$ cat src/rtl/pio_event_master_pkg.sv
// rtl/pio_event_master_pkg.sv - shared constants, FSM encoding and bus helpers for pio_event_master
//   No ports. Provides:
//     TS_WIDTH                     timestamp width (32)
//     PIO_DATA/MASK/OUTSET/OUTCLR  PIO s1 register addresses
//     state_e                      FSM state enum (encodings pinned by ST_* constants)
//     avm_cmd_t, avm_idle/rd/wr    one-cycle Avalon-MM command builders

package pio_event_master_pkg;

  localparam int TS_WIDTH = 32;

  localparam logic [2:0] PIO_DATA   = 3'd0;
  localparam logic [2:0] PIO_MASK   = 3'd2;
  localparam logic [2:0] PIO_OUTSET = 3'd4;
  localparam logic [2:0] PIO_OUTCLR = 3'd5;

  // Fixed encodings so existing debug taps on the state register keep working.
  localparam logic [3:0] ST_ARM       = 4'd0;
  localparam logic [3:0] ST_IDLE      = 4'd1;
  localparam logic [3:0] ST_RD_REQ    = 4'd2;
  localparam logic [3:0] ST_RD_WAIT   = 4'd3;
  localparam logic [3:0] ST_CAPTURE   = 4'd4;
  localparam logic [3:0] ST_LED_SET   = 4'd5;
  localparam logic [3:0] ST_HOLD      = 4'd6;
  localparam logic [3:0] ST_POLL_REQ  = 4'd7;
  localparam logic [3:0] ST_POLL_WAIT = 4'd8;
  localparam logic [3:0] ST_POLL_CHK  = 4'd9;
  localparam logic [3:0] ST_LED_CLR   = 4'd10;

  typedef enum logic [3:0] {
    S_ARM       = ST_ARM,
    S_IDLE      = ST_IDLE,
    S_RD_REQ    = ST_RD_REQ,
    S_RD_WAIT   = ST_RD_WAIT,
    S_CAPTURE   = ST_CAPTURE,
    S_LED_SET   = ST_LED_SET,
    S_HOLD      = ST_HOLD,
    S_POLL_REQ  = ST_POLL_REQ,
    S_POLL_WAIT = ST_POLL_WAIT,
    S_POLL_CHK  = ST_POLL_CHK,
    S_LED_CLR   = ST_LED_CLR
  } state_e;

  typedef struct packed {
    logic        cs;
    logic        write_n;
    logic [2:0]  address;
    logic [31:0] writedata;
  } avm_cmd_t;

  function automatic avm_cmd_t avm_idle();
    return '{cs: 1'b0, write_n: 1'b1, address: 3'd0, writedata: 32'd0};
  endfunction

  function automatic avm_cmd_t avm_rd(input logic [2:0] addr);
    return '{cs: 1'b1, write_n: 1'b1, address: addr, writedata: 32'd0};
  endfunction

  function automatic avm_cmd_t avm_wr(input logic [2:0] addr, input logic [31:0] data);
    return '{cs: 1'b1, write_n: 1'b0, address: addr, writedata: data};
  endfunction

endpackage

$ cat src/rtl/pio_event_master_if.sv
// rtl/pio_event_master_if.sv - Avalon-MM link to the PIO s1 port plus its interrupt
//   avm_address    [2:0]  PIO register address
//   avm_chipselect        PIO select
//   avm_write_n           write strobe, active-low
//   avm_writedata  [31:0] write data
//   avm_readdata   [31:0] read data, one-cycle fixed latency, no waitrequest
//   irq                   PIO interrupt, level
//   modport master: the event master side; modport slave: the PIO side

interface pio_event_master_if;
  logic [2:0]  avm_address;
  logic        avm_chipselect;
  logic        avm_write_n;
  logic [31:0] avm_writedata;
  logic [31:0] avm_readdata;
  logic        irq;

  modport master (
    output avm_address, avm_chipselect, avm_write_n, avm_writedata,
    input  avm_readdata, irq
  );

  modport slave (
    input  avm_address, avm_chipselect, avm_write_n, avm_writedata,
    output avm_readdata, irq
  );
endinterface

$ cat src/rtl/pio_event_master_evt_fifo.sv
// rtl/pio_event_master_evt_fifo.sv - synchronous DEPTH x WIDTH event FIFO
//   clk, reset_n        clock, asynchronous active-low reset
//   push, wdata         write request and data; ignored while full unless popping
//   pop                 read request; ignored while empty
//   rdata               head entry (zero after reset)
//   full, empty         occupancy flags

module evt_fifo #(
  parameter int DEPTH = 4,
  parameter int WIDTH = 32
) (
  input  logic             clk,
  input  logic             reset_n,
  input  logic             push,
  input  logic [WIDTH-1:0] wdata,
  input  logic             pop,
  output logic [WIDTH-1:0] rdata,
  output logic             full,
  output logic             empty
);

  localparam int AW = $clog2(DEPTH);

  logic [WIDTH-1:0] mem [DEPTH];
  logic [AW:0]      wr_ptr;
  logic [AW:0]      rd_ptr;
  logic             do_push;
  logic             do_pop;

  // Extra pointer bit distinguishes full from empty when the indices match.
  assign empty = (wr_ptr == rd_ptr);
  assign full  = (wr_ptr[AW] != rd_ptr[AW]) && (wr_ptr[AW-1:0] == rd_ptr[AW-1:0]);

  // A pop in the same cycle frees the slot the push needs.
  assign do_pop  = pop && !empty;
  assign do_push = push && (!full || do_pop);

  assign rdata = mem[rd_ptr[AW-1:0]];

  always_ff @(posedge clk or negedge reset_n) begin
    if (!reset_n) begin
      wr_ptr <= '0;
      rd_ptr <= '0;
      for (int i = 0; i < DEPTH; i++) begin
        mem[i] <= '0;
      end
    end else begin
      if (do_push) begin
        mem[wr_ptr[AW-1:0]] <= wdata;
        wr_ptr              <= wr_ptr + (AW+1)'(1);
      end
      if (do_pop) begin
        rd_ptr <= rd_ptr + (AW+1)'(1);
      end
    end
  end

endmodule

$ cat src/rtl/pio_event_master.sv
// rtl/pio_event_master.sv - services the drum-pad PIO interrupt and timestamps hits into a FIFO
//   clk, reset_n     clock, asynchronous active-low reset
//   avm              Avalon-MM master to PIO s1 plus its irq (pio_event_master_if.master)
//   evt_valid        FIFO head valid
//   evt_ready        consumer accepts the head
//   evt_timestamp    cycle-counter value at the irq of the head event
//   overflow         sticky, set on the first dropped event
//   drop_count       dropped events, saturating at 255
//   busy             FSM not in IDLE

module pio_event_master
  import pio_event_master_pkg::*;
#(
  parameter int FIFO_DEPTH     = 4,
  parameter int HOLDOFF_CYCLES = 50000
) (
  input  logic                    clk,
  input  logic                    reset_n,
  pio_event_master_if.master      avm,
  output logic                    evt_valid,
  input  logic                    evt_ready,
  output logic [TS_WIDTH-1:0]     evt_timestamp,
  output logic                    overflow,
  output logic [7:0]              drop_count,
  output logic                    busy
);

  localparam int            HW          = (HOLDOFF_CYCLES > 1) ? $clog2(HOLDOFF_CYCLES) : 1;
  localparam logic [HW-1:0] HOLD_RELOAD = HW'(HOLDOFF_CYCLES - 1);

  state_e              state;
  state_e              state_nxt;
  avm_cmd_t            cmd;
  logic [TS_WIDTH-1:0] cycle_cnt;
  logic [TS_WIDTH-1:0] ts_hold;
  logic [HW-1:0]       hold_cnt;
  logic                pad_lvl;
  logic                push_req;
  logic                pop;
  logic                fifo_full;
  logic                fifo_empty;
  logic                drop;
  logic                unused_readdata;

  // Only the pad level bit of the data register carries information.
  assign unused_readdata = ^avm.avm_readdata[31:1];

  always_comb begin
    state_nxt = state;
    cmd       = avm_idle();
    push_req  = 1'b0;
    case (state)
      S_ARM: begin
        cmd       = avm_wr(PIO_MASK, 32'd1);
        state_nxt = S_IDLE;
      end
      S_IDLE: begin
        if (avm.irq) state_nxt = S_RD_REQ;
      end
      S_RD_REQ: begin
        cmd       = avm_rd(PIO_DATA);
        state_nxt = S_RD_WAIT;
      end
      S_RD_WAIT: state_nxt = S_CAPTURE;
      S_CAPTURE: begin
        if (pad_lvl) begin
          // Real hit: mask further interrupts while we hold off.
          cmd       = avm_wr(PIO_MASK, 32'd0);
          push_req  = 1'b1;
          state_nxt = S_LED_SET;
        end else begin
          state_nxt = S_IDLE;
        end
      end
      S_LED_SET: begin
        cmd       = avm_wr(PIO_OUTSET, 32'd1);
        state_nxt = S_HOLD;
      end
      S_HOLD: begin
        if (hold_cnt == '0) state_nxt = S_POLL_REQ;
      end
      S_POLL_REQ: begin
        cmd       = avm_rd(PIO_DATA);
        state_nxt = S_POLL_WAIT;
      end
      S_POLL_WAIT: state_nxt = S_POLL_CHK;
      S_POLL_CHK:  state_nxt = pad_lvl ? S_HOLD : S_LED_CLR;
      S_LED_CLR: begin
        cmd       = avm_wr(PIO_OUTCLR, 32'd1);
        state_nxt = S_ARM;
      end
      default: state_nxt = S_ARM;
    endcase
  end

  // Bus and busy are decoded from the state register so the ARM write lands in
  // the very first cycle after reset; gating with reset_n keeps them idle while
  // reset is held, even though the state register already sits in ARM.
  assign avm.avm_chipselect = reset_n && cmd.cs;
  assign avm.avm_write_n    = !reset_n || cmd.write_n;
  assign avm.avm_address    = reset_n ? cmd.address   : 3'd0;
  assign avm.avm_writedata  = reset_n ? cmd.writedata : 32'd0;
  assign busy               = reset_n && (state != S_IDLE);

  always_ff @(posedge clk or negedge reset_n) begin
    if (!reset_n) begin
      state     <= S_ARM;
      cycle_cnt <= '0;
      ts_hold   <= '0;
      hold_cnt  <= '0;
      pad_lvl   <= 1'b0;
    end else begin
      state     <= state_nxt;
      cycle_cnt <= cycle_cnt + TS_WIDTH'(1);
      if (state == S_IDLE && avm.irq) begin
        ts_hold <= cycle_cnt;
      end
      // Read data appears in the WAIT cycle; hold it for the decision cycle.
      if (state == S_RD_WAIT || state == S_POLL_WAIT) begin
        pad_lvl <= avm.avm_readdata[0];
      end
      if (state == S_LED_SET || (state == S_POLL_CHK && pad_lvl)) begin
        hold_cnt <= HOLD_RELOAD;
      end else if (state == S_HOLD && hold_cnt != '0) begin
        hold_cnt <= hold_cnt - HW'(1);
      end
    end
  end

  assign evt_valid = !fifo_empty;
  assign pop       = evt_valid && evt_ready;
  assign drop      = push_req && fifo_full && !pop;

  always_ff @(posedge clk or negedge reset_n) begin
    if (!reset_n) begin
      overflow   <= 1'b0;
      drop_count <= 8'd0;
    end else if (drop) begin
      overflow <= 1'b1;
      if (drop_count != 8'hFF) begin
        drop_count <= drop_count + 8'd1;
      end
    end
  end

  evt_fifo #(
    .DEPTH (FIFO_DEPTH),
    .WIDTH (TS_WIDTH)
  ) u_evt_fifo (
    .clk     (clk),
    .reset_n (reset_n),
    .push    (push_req),
    .wdata   (ts_hold),
    .pop     (pop),
    .rdata   (evt_timestamp),
    .full    (fifo_full),
    .empty   (fifo_empty)
  );

endmodule

$ cat src/flat_wrapper.sv
// flat-port wrapper written by rule: the top's interface ports become plain ports
module pio_event_master_flat import pio_event_master_pkg::*;
#(
  parameter int FIFO_DEPTH     = 4,
  parameter int HOLDOFF_CYCLES = 50000
)
  (clk, reset_n, evt_valid, evt_ready, evt_timestamp, overflow, drop_count, busy, avm_avm_address, avm_avm_chipselect, avm_avm_write_n, avm_avm_writedata, avm_avm_readdata, avm_irq);
  pio_event_master_if avm_i ();
  input  logic clk;
  input  logic reset_n;
  output logic evt_valid;
  input  logic evt_ready;
  output logic [TS_WIDTH-1:0] evt_timestamp;
  output logic overflow;
  output logic [7:0] drop_count;
  output logic busy;
  output wire logic [$bits(avm_i.avm_address)-1:0] avm_avm_address;
  output wire logic [$bits(avm_i.avm_chipselect)-1:0] avm_avm_chipselect;
  output wire logic [$bits(avm_i.avm_write_n)-1:0] avm_avm_write_n;
  output wire logic [$bits(avm_i.avm_writedata)-1:0] avm_avm_writedata;
  input wire logic [$bits(avm_i.avm_readdata)-1:0] avm_avm_readdata;
  input wire logic [$bits(avm_i.irq)-1:0] avm_irq;
  assign avm_avm_address = avm_i.avm_address;
  assign avm_avm_chipselect = avm_i.avm_chipselect;
  assign avm_avm_write_n = avm_i.avm_write_n;
  assign avm_avm_writedata = avm_i.avm_writedata;
  assign avm_i.avm_readdata = avm_avm_readdata;
  assign avm_i.irq = avm_irq;
  pio_event_master #(.FIFO_DEPTH(FIFO_DEPTH), .HOLDOFF_CYCLES(HOLDOFF_CYCLES)) u_core (.clk(clk), .reset_n(reset_n), .avm(avm_i), .evt_valid(evt_valid), .evt_ready(evt_ready), .evt_timestamp(evt_timestamp), .overflow(overflow), .drop_count(drop_count), .busy(busy));
endmodule
$ cat config.mk
export PLATFORM = asap7
export DESIGN_NAME = pio_event_master_flat
export DESIGN_NICKNAME = d
export VERILOG_FILES = /design/src/rtl/pio_event_master_pkg.sv /design/src/rtl/pio_event_master_if.sv /design/src/rtl/pio_event_master_evt_fifo.sv /design/src/rtl/pio_event_master.sv /design/src/flat_wrapper.sv
export SDC_FILE = /design/constraint.sdc
export NUM_CORES = 1
export LEC_CHECK = 0
export BUFFER_PORTS_ARGS = -buffer_cell BUFx4_ASAP7_75t_R
export CAP_MARGIN = 10
export CORE_MARGIN = 1.5
export CORE_UTILIZATION = 45
export CORNER = WC
export CTS_CLUSTER_SIZE = 10
export DETAILED_ROUTE_END_ITERATION = 8
export HOLD_SLACK_MARGIN = 2.0
export PLACE_DENSITY = 0.68
export SLEW_MARGIN = 20
export SYNTH_ARGS = -nofsm -noshare
export SYNTH_HDL_FRONTEND = slang
export SYNTH_SLANG_ARGS = --single-unit
$ cat constraint.sdc
# times in ps, capacitances in fF
create_clock -name clk -period 770 [get_ports clk]
set_input_delay 38.5 -clock clk [delete_from_list [all_inputs] [get_ports clk]]
set_output_delay 38.5 -clock clk [all_outputs]
set_load 1 [all_outputs]
# After elaboration in Yosys (flattened, before gate mapping)
# Cells that the tools add are included.
# totals
register_bits,228
inputBits,36
wordCells,86
# classes
addsub,5
n_lt_le_gt_ge,3
eq_ne,17
n_mux,19
bitwise_logic,2
n_reduce_logical,27
# op_table
op,count
$pmux 37 s5,1
$bwmux 128,1
$mux 32,4
$bmux 32 s2,1
$demux 32 s2,1
$pmux 4 s10,1
$mux 37,1
$add 32x1->32 const B,1
$mux 16,2
$eq 4x3->1 const B,4
$logic_not 16->1,1
$reduce_bool 16->1,1
$sub 16x1->16 const B,1
$eq 4x4->1 const B,3
$logic_and 1x1->1,12
$mux 4,3
$add 8x1->8 const B,1
$eq 4x2->1 const B,2
$ne 8x8->1 const B,1
$add 3x1->3 const B,2
$ge 3x3->1 const B,2
$mux 3,2
$not 2->3,2
$eq 4x1->1 const B,1
other kinds (14),22

# Longest topological paths before layout
# Gate-level depths: netlist of the first run.
# logic_depth
word_depth,6
mapped_depth,8
depth_no_buf,4

# Hierarchy
# A second synthesis of the first run with hierarchy kept.
# hier_totals
hier_cells,1264
hier_area_um2,174.858
# by_module_without_submodules
mod,n_inst,cells_each,area_per_inst_um2,seq_area_each_um2
evt_fifo,1,776,103.576,50.797
pio_event_master,1,488,71.282,35.634

# Worst setup path before layout of the first run
# OpenSTA, ideal clock, no wires.
# synth_path
path_kind,register to register
start,register u_core.cycle_cnt[0]
end,register u_core.cycle_cnt[16]
setup_ps,34.4
arrival_time_ps,430.7
required_time_ps,735.6
setup_slack_ps,304.9
stages_incl_launch_ff,6
path_cell_list,DFFASRHQNx1 > OR5x1 > OR4x1 > BUFx3 > OR4x1 > XOR2x2
# synth_via
elab_chain_cells,1
# synth_lines
item,line,text
"start, declared",pio_event_master.sv:34,logic [TS_WIDTH-1:0] cycle_cnt;
"start signal, assigned",pio_event_master.sv:114,cycle_cnt <= cycle_cnt + TS_WIDTH'(1);
$add 32x1->32,pio_event_master.sv:114,
# No other way between the ends.
# A chain may end at the register's enable or synchronous reset.

# Final worst setup path of the first run
# layout_path
start,register u_core.u_evt_fifo.rd_ptr[1]
end,output evt_timestamp[7]
# layout_via
elab_chain_cells,4
# layout_lines
item,line,text
"start, declared",pio_event_master_evt_fifo.sv:26,logic [AW:0] rd_ptr;
"start signal, assigned",pio_event_master_evt_fifo.sv:53,rd_ptr <= rd_ptr + (AW+1)'(1);
$not 2->3 (implied by the code),pio_event_master_evt_fifo.sv:38,assign rdata = mem[rd_ptr[AW-1:0]];
$bmux 32 s2,pio_event_master_evt_fifo.sv:38,
$mux 32 (implied by the code) (2 in series),pio_event_master_evt_fifo.sv:38,
"end, declared",flat_wrapper.sv:13,output logic [TS_WIDTH-1:0] evt_timestamp;
# No other way between the ends. The select of a mux whose other input is x is not followed.

==> results of run 1 <==
[per-layer routing]
metal / part of all wire, % / wire (um)
M2: 37 / 1320
M6: 0 / 0
M4: 8.2 / 293
M3: 52 / 1870
M5: 2.7 / 98
M7: 0 / 0
[cell families after synthesis]
logic type      share of synthesized area [%]
flops                                    47.6
xor+xnor                                 3.29
buf+inv                                  7.76
other cells                            0.0482
compound gates                           20.8
simple gates                             20.5
[power by group]
part / internal (uW) / total, uW / leakage (uW) / switching, uW
sequential: 386 / 480 / 0.614 / 94.2
clock: 140 / 237 / 0.136 / 97.4
combinational: 239 / 501 / 1.15 / 261
total: 764 / 1220 / 1.90 / 452
[cell type report]
cell class	count	area (um^2)
multi-input cells	740	81.1
repair buffers	91	8.97
flip-flops and latches	228	86.4
inverters	66	2.95
clock buffers	51	7.41
well taps	146	4.26
fillers	2028	192
clock inverters	1	0.117
tie cells	259	11.3
[flip-flops by register name (all words and copies together), names as in the netlist]
register and count:
u_core.cycle_cnt 32, u_core.drop_count 8, u_core.hold_cnt 16, u_core.overflow 1
u_core.pad_lvl 1, u_core.state 4, u_core.ts_hold 32, u_core.u_evt_fifo.mem 128
u_core.u_evt_fifo.rd_ptr 3, u_core.u_evt_fifo.wr_ptr 3
[placed cells by master (no fill, tap or decap), drive strengths merged, types with 29 or more instances in the layout]
master	netlist	final
TIELO	1	31
AOI21	170	170
OR2	41	41
NAND2	44	44
AND4	141	141
OA211	35	35
AND2	46	46
AO21	49	49
INV	66	67
OR3	29	29
OAI21	47	47
TIEHI	1	228
BUF	140	142
DFFASRHQN	228	228
[per-stage QoR]
stage | instance area, um^2 | instances | setup WS [ps] | util (%)
after detailed placement | 194 | 1517 | 131 | 49.1
after global placement | 194 | 1517 | 138 | 49.1
after global routing | 203 | 1582 | 20.1 | 51.3
after floorplan | 193 | 1433 | 305 | -
after CTS | 202 | 1578 | 51.2 | 51.2
final | 203 | 1582 | 52.3 | 51.3
[worst min-delay path by stage]
stage | slack, ps | cells after the start | startpoint | endpoint
after floorplan | 10 | 0 | reset_n | u_core.cycle_cnt[0]
after global placement | 58 | 1 | reset_n | u_core.hold_cnt[2]
after detailed placement | 58 | 1 | reset_n | u_core.hold_cnt[2]
after CTS | 3 | 5 | reset_n | u_core.hold_cnt[3]
after global routing | 6 | 6 | avm_avm_readdata[0] | u_core.pad_lvl
final | 15 | 6 | avm_avm_readdata[0] | u_core.pad_lvl
[worst max-delay path, stage by stage (launching register included)]
cell	delay (ps)
DFFASRHQNx1_ASAP7_75t_R	93
BUFx5_ASAP7_75t_R	105
BUFx2_ASAP7_75t_R	136
OR2x2_ASAP7_75t_R	68
OAI21x1_ASAP7_75t_R	16
AO21x1_ASAP7_75t_R	40
BUFx4_ASAP7_75t_R	43
==> results.txt, run 1 <==
----------------------------------------------------
[STA]
  Setup violation total in the final timing report ... 0
  Shortest period the worst path allows ... 718 ps
  RSZ-0062 raised after global routing ... no
  Max Transition Viols Final ... 0
  Setup TNS ... 0 ps
  Tightest hold margin ... 14.5 ps
  Pin slew with the least headroom to its limit ... 253 ps
  Peak clock frequency supported by timing ... 1390 MHz
  Hold violation count in the final report ... 0
  Skew final ... 14.8 ps
  Relative slew slack ... 20.9%
  Fraction of the cycle the final worst path needs ... 93.2%

[Critical path]
  Critical Path RT ... 732 ps
  Path depth of the worst reg2reg path ... 6
  Path type of the worst setup path ... flip-flop to output pin
  Largest driver fanout on the critical path ... 67
  Capturing point of the worst reg2reg path ... u_core.u_evt_fifo.mem[104]
  Arrival time at the worst endpoint ... 679 ps
  Critical register-to-register path startpoint ... u_core.u_evt_fifo.wr_ptr[1]
  Startpoint kind of the worst setup timing path ... flip-flop
  CP Capture Type ... output pin
  Critical path endpoint ... evt_timestamp[7]
  Slack of the worst reg-to-reg path ... 113 ps
  CP startpoint ... u_core.u_evt_fifo.rd_ptr[1]

[GRT]
  Top Usage Layer GRT ... M2
  M2 Resource Use GR ... 18.8%
  Pin count of the biggest net entering global routing ... 105
  Vias in the first global route ... 11000
  M4 demand-to-capacity share in global routing ... 1.41%
  GRT Resource Usage Total ... 8.00%
  Remaining global-route overflow ... 0
  First-pass GRT wire length ... 5720 um
  M3 routing resource usage after global routing ... 17.2%

[Floorplan]
  Number of rows in the core area ... 73
  Placeable Area ... 395 um^2
  Die boundary width ... 23.1 um
  Number of top-level design ports ... 116
  Initial core utilization ... 46.0%
  Die Y-Extent ... 23.1 um
  Die area ... 533 um^2

[Place]
  Half-perimeter wire length after placement ... 2210 um
  Port buffer count ... 53
  Global placer's final weighted congestion ... 0.547

[Detailed routing]
  Post-route DRC violation count ... 0
  Number of design-rule violations left by the first detailed-router iteration ... 238
  Drt first pass iters ... 4
  Vias per Instance ... 7.68
  Overall via count from detail_route ... 12100
  Wire per inst ... 2.26 um
  Routed Wire Length ... 3580 um
  Post-DRT Antenna Nets ... 0

[Yosys]
  Total standard cell area after synthesis ... 182 um^2
  Area fraction of the dominant cell type after synthesis ... 47.6%
  Fraction of registers with async set/reset ... 100%
  Yosys top cell by area ... DFFASRHQNx1_ASAP7_75t_R
  Per-instance average area after synthesis ... 0.154 um^2
  Number of register bits inferred by synthesis ... 228
  Yosys warning count ... 1
  Cell with the most instances after synthesis ... DFFASRHQNx1_ASAP7_75t_R
  Seq/Total Area, Yosys ... 47.6%
  Cell types with the largest area share after synthesis ... DFFASRHQNx1_ASAP7_75t_R (48%), AOI21x1_ASAP7_75t_R (11%), AND4x1_ASAP7_75t_R (7.9%)
  Cells after synthesis ... 1176
  Top cells by instance count after synthesis ... DFFASRHQNx1_ASAP7_75t_R (228), AOI21x1_ASAP7_75t_R (170), AND4x1_ASAP7_75t_R (141)
  Synth Flop Type ... DFFASRHQNx1_ASAP7_75t_R
  Post-synth cell types ... 37

[Clocking]
  Count of H-tree levels built during CTS ... 1
  Number of hold buffers added after cts ... 9
  TritonCTS sink count ... 228
  Post-CTS repair timing setup buffer count ... 0
  Maximum clock insertion buffer count ... 3
  TritonCTS clock tree ... built
  Number of buffers created by CTS ... 29
  Clock Pin Slew Worst Setup and Hold Paths ... 23 ps
  Insertion delay to the later sink of the worst-skew pair ... 153 ps
  Root buf cell ... BUFx4_ASAP7_75t_R

[Power]
  PwrDens ... 6020 mW/mm^2
  Peak ir drop on the vdd network ... 0.00340 V
  Leakage power total ... 1.90 uW
  Overall power consumption ... 1220 uW

[Final layout]
  Fraction of layout cells with a size suffix above 1 ... 22.8%
  Final #Nets ... 1451
  Layout-stage area growth over the synthesis result ... 11.5%
  Antenna Diode Count ... 0

[Run]
  Maximum Capacitance Violations ... 0

[Hold path]
  Min-Delay Path Class ... input pin to flip-flop

[Outcome]
  Status ... complete, no violations

----------------------------------------------------
(Power assumes the default switching activity.)
==> run 2, diff against run 1 <==
==> constraint.sdc (replaced) <==
# times in ps, capacitances in fF
create_clock -name clk -period 770 [get_ports clk]
set_input_delay 192.5 -clock clk [delete_from_list [all_inputs] [get_ports clk]]
set_output_delay 192.5 -clock clk [all_outputs]
set_load 1 [all_outputs]
==> results.txt, run 2 (synthesized netlist as in run 1, its figures left out) <==
----------------------------------------------------
[Power]
  PwrDens ... 5990 mW/mm^2 (-0.37%)
  Leakage power total ... 1.92 uW (+1.1%)
  Peak ir drop on the vdd network ... 0.00435 V (+28%)

[Clocking]
  Count of H-tree levels built during CTS ... 1 (unchanged)
  Number of buffers created by CTS ... 29 (unchanged)
  Insertion delay to the later sink of the worst-skew pair ... 152 ps (about the same)
  Post-CTS repair timing setup buffer count ... 0 (unchanged)
  TritonCTS clock tree ... built
  TritonCTS sink count ... 228 (unchanged)
  Clock Pin Slew Worst Setup and Hold Paths ... 23 ps (about the same)
  Maximum clock insertion buffer count ... 3 (unchanged)
  Root buf cell ... BUFx4_ASAP7_75t_R

[Critical path]
  Bufs and invs on worst path ... 2 (-1)
  Crit. path cell count ... 4 (-2)
  Capturing point of the worst reg2reg path ... u_core.u_evt_fifo.mem[62]
  Slack of the worst reg-to-reg path ... 155 ps (+43 ps)
  Critical Path RT ... 578 ps (-154 ps)
  Critical register-to-register path startpoint ... u_core.u_evt_fifo.wr_ptr[1]
  CP Capture Type ... output pin
  Cell with the biggest individual delay on the critical path ... DFFASRHQNx1_ASAP7_75t_R
  Largest driver fanout on the critical path ... 13 (-81%)
  Arrival time at the worst endpoint ... 549 ps (-131 ps)
  Startpoint kind of the worst setup timing path ... flip-flop
  Cells along the critical path ... INVx1 -> AND4x1 -> OA21x2 -> BUFx4
  Path type of the worst setup path ... flip-flop to output pin
  Largest delay share family, worst path ... flip-flops
  Max stage delay on crit path ... 148 ps (+12 ps)
  Path depth of the worst reg2reg path ... 6 (unchanged)

[STA]
  Max Transition Viols Final ... 0 (unchanged)
  Setup violation total in the final timing report ... 0 (unchanged)
  Shortest period the worst path allows ... 741 ps (+23.3 ps)
  Skew final ... 15.4 ps (+0.666 ps)
  Peak clock frequency supported by timing ... 1350 MHz (-3.1%)
  Hold violation count in the final report ... 0 (unchanged)
  Fraction of the cycle the final worst path needs ... 96.2% (+3.0 points)
  Pin slew with the least headroom to its limit ... 238 ps (-15.0 ps)
  Setup TNS ... 0 ps (unchanged)
  RSZ-0062 raised after global routing ... no
  Relative slew slack ... 25.5% (+4.7 points)

[Final layout]
  Antenna Diode Count ... 0 (unchanged)
  Final instance area ... 203 um^2 (+0.19%)
  Most used cells in the layout excluding fill and tap cells ... DFFASRHQNx1_ASAP7_75t_R (228), TIEHIx1_ASAP7_75t_R (228), AOI21x1_ASAP7_75t_R (170), AND4x1_ASAP7_75t_R (141), INVx1_ASAP7_75t_R (63)
  Largest registers in the final layout ... u_core.u_evt_fifo.mem (128), u_core.cycle_cnt (32), u_core.ts_hold (32)
  Register with the most flip-flops ... u_core.u_evt_fifo.mem
  Final #Nets ... 1451 (unchanged)
  Fraction of layout cells with a size suffix above 1 ... 22.8% (-0.054 points)
  Layout-stage area growth over the synthesis result ... 11.7%
  Number of flip-flops in the largest register ... 128 (unchanged)

[Floorplan]
  Die Y-Extent ... 23.1 um (unchanged)
  Placeable Area ... 395 um^2 (unchanged)
  Number of rows in the core area ... 73 (unchanged)
  Number of top-level design ports ... 116 (unchanged)
  Initial core utilization ... 46.0% (unchanged)
  Die boundary width ... 23.1 um (unchanged)
  Die area ... 533 um^2 (unchanged)

[Detailed routing]
  Vias per Instance ... 7.64 (-0.51%)
  Drt first pass iters ... 4 (unchanged)
  Overall via count from detail_route ... 12100 (-0.57%)
  Post-route DRC violation count ... 0 (unchanged)
  Post-DRT Antenna Nets ... 0 (unchanged)
  Routed Wire Length ... 3600 um (+0.47%)
  Number of design-rule violations left by the first detailed-router iteration ... 397 (+67%)
  Wire per inst ... 2.27 um (+0.54%)

[Place]
  Standard cell area after detailed placement ... 194 um^2 (+0.38%)
  Port buffer count ... 53 (unchanged)
  Global placer's final weighted congestion ... 0.554 (+1.3%)
  Half-perimeter wire length after placement ... 2290 um (+3.7%)

[GRT]
  First-pass GRT wire length ... 5800 um (+1.4%)
  Vias in the first global route ... 11000 (+0.31%)
  Pin count of the biggest net entering global routing ... 93 (-11%)
  Remaining global-route overflow ... 0 (unchanged)
  GRT Resource Usage Total ... 8.12% (+0.12 points)

[Hold path]
  Min-Delay Path Class ... input pin to asynchronous set/reset pin

[Outcome]
  Status ... complete, no violations

[Run]
  Maximum Capacitance Violations ... 0 (unchanged)

----------------------------------------------------
-- run 2: cell count changes in the layout (fill, tap and decap cells not counted) --
cell,before,now
BUFx10_ASAP7_75t_R,3,4
INVx3_ASAP7_75t_R,1,2
BUFx4f_ASAP7_75t_R,0,2
BUFx6f_ASAP7_75t_R,2,3
BUFx24_ASAP7_75t_R,0,1
BUFx2_ASAP7_75t_R,38,36
BUFx5_ASAP7_75t_R,6,4
BUFx16f_ASAP7_75t_R,0,1
INVx6_ASAP7_75t_R,1,0
BUFx8_ASAP7_75t_R,35,32
-- run 2: timing repair --
item,CTS,global route
setup endpoints to repair,0,20
hold buffers,0,0
resized for setup,0,3
-- run 2: worst register-to-register path, stage by stage, from the launching register on --
cell	delay (ps)
DFFASRHQNx1_ASAP7_75t_R	130
XOR2x2_ASAP7_75t_R	71
OR4x1_ASAP7_75t_R	116
BUFx6f_ASAP7_75t_R	91
BUFx2_ASAP7_75t_R	100
AND4x1_ASAP7_75t_R	67
AOI21x1_ASAP7_75t_R	17
-- run 2: metal layers --
layer  GRT usage (%)  wire (um)  part of all wire [%]
M2              19.3       1300                    36
M3              17.0       1840                    51
M4              1.79        350                   9.7
M5              1.44        101                   2.8
M6                 0          3                 0.083
M7                 0          0                     0
-- run 2: how the worst max path moves through the flow --
stage                                endpoint                         from
finish                   avm_avm_writedata[0]              u_core.state[3]
CTS                          evt_timestamp[2]  u_core.u_evt_fifo.rd_ptr[1]
global route             avm_avm_writedata[0]              u_core.state[3]
global placement    u_core.u_evt_fifo.mem[61]                    evt_ready
detailed placement  u_core.u_evt_fifo.mem[61]                    evt_ready
floorplan                  avm_avm_chipselect              u_core.state[1]
-- run 2: cell type report --
type | count | area [um^2]
inverters | 66 | 2.95
flip-flops and latches | 228 | 86.4
clock inverters | 1 | 0.0729
fillers | 2007 | 192
clock buffers | 50 | 7.29
repair buffers | 91 | 9.52
multi-input cells | 740 | 81.1
tie cells | 259 | 11.3
well taps | 146 | 4.26
-- run 2: report_power, final --
group          switching, uW  internal, uW  total [uW]  leakage [uW]
Clock                   94.4           138         232         0.133
Sequential              94.6           386         481         0.614
Combinational            261           241         503          1.17
Total                    450           764        1220          1.92
-- run 2: stage by stage --
stage	worst slack, ps	cells	total power [uW]	util (%)	hold slack (ps)
after detailed placement	132	1526	991	49.2	83.2
after CTS	2.54	1577	1220	51.1	50.2
after floorplan	261	1433	877	-	78.3
after global placement	134	1526	984	49.2	82.0
final	29.0	1581	1220	51.4	49.6
after global routing	2.93	1581	1270	51.4	42.9
==> run 3, diff against run 2 <==
Settings changed: CORE_ASPECT_RATIO from default to 0.8, CTS_CLUSTER_SIZE 10 to 28.
Clock period 770 ps to 734 ps, I/O delays scaled along.
==> results.txt, run 3 (synthesized netlist as in run 1, its figures left out) <==
----------------------------------------------------
[Final layout]
  Register with the most flip-flops ... u_core.u_evt_fifo.mem
  Largest registers in the final layout ... u_core.u_evt_fifo.mem (128), u_core.cycle_cnt (32), u_core.ts_hold (32)
  Fraction of layout cells with a size suffix above 1 ... 21.1% (-1.6 points)
  Count of fill cells added during filler insertion ... 2014 (+0.35%)
  Number of flip-flops in the largest register ... 128 (unchanged)
  Layout-stage area growth over the synthesis result ... 9.93%
  Final #Nets ... 1433 (-1.2%)
  Antenna Diode Count ... 0 (unchanged)
  Most used cells in the layout excluding fill and tap cells ... DFFASRHQNx1_ASAP7_75t_R (228), TIEHIx1_ASAP7_75t_R (228), AOI21x1_ASAP7_75t_R (170), AND4x1_ASAP7_75t_R (141), INVx1_ASAP7_75t_R (63)

[STA]
  Peak clock frequency supported by timing ... 1400 MHz
  RSZ-0062 raised after global routing ... no
  Max Transition Viols Final ... 0 (unchanged)
  Setup violation total in the final timing report ... 0 (unchanged)
  Least setup slack across all paths after layout ... 17.7 ps (-11.2 ps)
  Fraction of the cycle the final worst path needs ... 97.6%
  Relative slew slack ... 10.4% (-15 points)
  Pin slew with the least headroom to its limit ... 287 ps (+48.5 ps)
  Skew final ... 11.6 ps (-3.86 ps)
  Hold violation count in the final report ... 0 (unchanged)
  Shortest period the worst path allows ... 716 ps
  Setup TNS ... 0 ps (unchanged)

[Clocking]
  Maximum clock insertion buffer count ... 3 (unchanged)
  Clock Pin Slew Worst Setup and Hold Paths ... 25 ps (+2 ps)
  Count of H-tree levels built during CTS ... 1 (unchanged)
  Insertion delay to the later sink of the worst-skew pair ... 121 ps (-31 ps)
  Number of buffers created by CTS ... 15 (-48%)
  Post-CTS repair timing setup buffer count ... 0 (unchanged)
  Number of cells upsized or downsized after cts ... 1 (+1)
  Number of hold buffers added after cts ... 0 (unchanged)
  Root buf cell ... BUFx8_ASAP7_75t_R
  TritonCTS sink count ... 228 (unchanged)
  TritonCTS clock tree ... built

[Power]
  Int Pwr ... 770 uW (+0.74%)
  PwrDens ... 6250 mW/mm^2 (+4.3%)
  Clock network fraction of total power ... 17.3% (-1.8 points)
  NetSw ... 476 uW (+5.9%)
  Peak ir drop on the vdd network ... 0.00262 V (-40%)
  Switching portion of total power ... 38.2% (+1.2 points)
  Leakage power total ... 1.88 uW (-2.0%)
  Comb power frac ... 42.1% (+0.7 points)
  Seq pwr share ... 40.6% (+1.1 points)

[Hold path]
  Min-Delay Path Class ... input pin to asynchronous set/reset pin

[Place]
  Half-perimeter wire length after placement ... 2290 um (about the same)
  Port buffer count ... 53 (unchanged)
  Global placer's final weighted congestion ... 0.549 (-0.79%)
  Setup slack at placement ... 131 ps (-0.809 ps)

[Floorplan]
  Placeable Area ... 399 um^2 (+1.1%)
  Number of top-level design ports ... 116 (unchanged)
  Number of rows in the core area ... 66 (-9.6%)
  Die area ... 534 um^2 (+0.13%)
  Die Y-Extent ... 21.0 um (-9.2%)
  Die boundary width ... 25.5 um (+10%)
  Initial core utilization ... 45.5% (-0.52 points)

[Detailed routing]
  Post-DRT Antenna Nets ... 0 (unchanged)
  Vias per Instance ... 7.78 (+1.8%)
  Wire per inst ... 2.31 um (+1.4%)
  Number of design-rule violations left by the first detailed-router iteration ... 256 (-36%)
  Overall via count from detail_route ... 12000 (-1.0%)
  Drt first pass iters ... 3 (-1)
  Post-route DRC violation count ... 0 (unchanged)
  Routed Wire Length ... 3550 um (-1.4%)

[Critical path]
  Arrival time at the worst endpoint ... 533 ps (-16 ps)
  CP Capture Type ... output pin
  Largest driver fanout on the critical path ... 53 (+40)
  Critical register-to-register path startpoint ... u_core.u_evt_fifo.rd_ptr[1]
  Critical Path RT ... 551 ps (-27 ps)
  Cells along the critical path ... BUFx5 -> OR2x2 -> OAI21x1 -> AO21x1 -> BUFx4
  Slack of the worst reg-to-reg path ... 134 ps (-22 ps)
  Startpoint kind of the worst setup timing path ... flip-flop
  CP startpoint ... u_core.u_evt_fifo.rd_ptr[1]
  Capturing point of the worst reg2reg path ... u_core.u_evt_fifo.mem[49]
  Max stage delay on crit path ... 120 ps (-28 ps)
  Cell with the biggest individual delay on the critical path ... DFFASRHQNx1_ASAP7_75t_R
  Path type of the worst setup path ... flip-flop to output pin
  Path depth of the worst reg2reg path ... 5 (-1)

[GRT]
  Pin count of the biggest net entering global routing ... 92 (-1.1%)
  Remaining global-route overflow ... 0 (unchanged)
  GRT Resource Usage Total ... 7.97% (-0.15 points)
  Vias in the first global route ... 10700 (-3.3%)
  First-pass GRT wire length ... 5620 um (-3.0%)

[Outcome]
  Status ... complete, no violations

[Run]
  Maximum Capacitance Violations ... 0 (unchanged)

----------------------------------------------------
[run 3: final cells by class]
class	count	area, um^2	area share [%]
clock inverter	7	0.656	0.329
clock buffer	18	4.86	2.43
timing repair buffer	87	8.59	4.30
tie	259	11.3	5.67
tap	132	3.85	1.93
inverter	66	2.95	1.47
sequential	228	86.4	43.3
multi-input combinational	740	81.1	40.6
[run 3: how the worst max path moves through the flow]
stage                         endpoint  depth (start not counted)
floorplan           avm_avm_chipselect                          6
global placement     evt_timestamp[21]                          5
detailed placement   evt_timestamp[21]                          5
CTS                  evt_timestamp[19]                          5
global route         evt_timestamp[19]                          5
finish               evt_timestamp[19]                          5
[run 3: metal layers]
metal	vias to the layer above	GRT usage (%)	wire length [um]
M7	-	0	0
M6	0	0	0
M5	2	1.10	75
M4	96	1.32	288
M3	673	16.9	1820
M2	6864	19.4	1360
M1	4319	-	-
[run 3: metrics by stage]
step                util [%]  instances  power [uW]  instance area (um^2)  hold WS, ps
global placement        48.6       1510        1030                   194         80.5
detailed placement      48.6       1510        1040                   194         81.8
CTS                     49.9       1535        1250                   199         75.0
global route            50.0       1537        1300                   200         64.5
floorplan                  -       1433         919                   193         78.3
finish                  50.0       1537        1250                   200         58.1
[run 3: power groups by stage]
stage                     Sequential [uW]  Clock [uW]  Combinational (uW)
after global routing                  514         228                 554
final                                 507         216                 525
after detailed placement              513           0                 526
after floorplan                       489           0                 430
after global placement                511           0                 520
after CTS                             507         219                 526
[run 3: critical path: cells and delay by family (launching register included)]
kind	cells	cell delay, ps
and+or+nand+nor	1	64
AOI/OAI and AO/OA	2	60
DFF	1	120
buffers and inverters	2	137
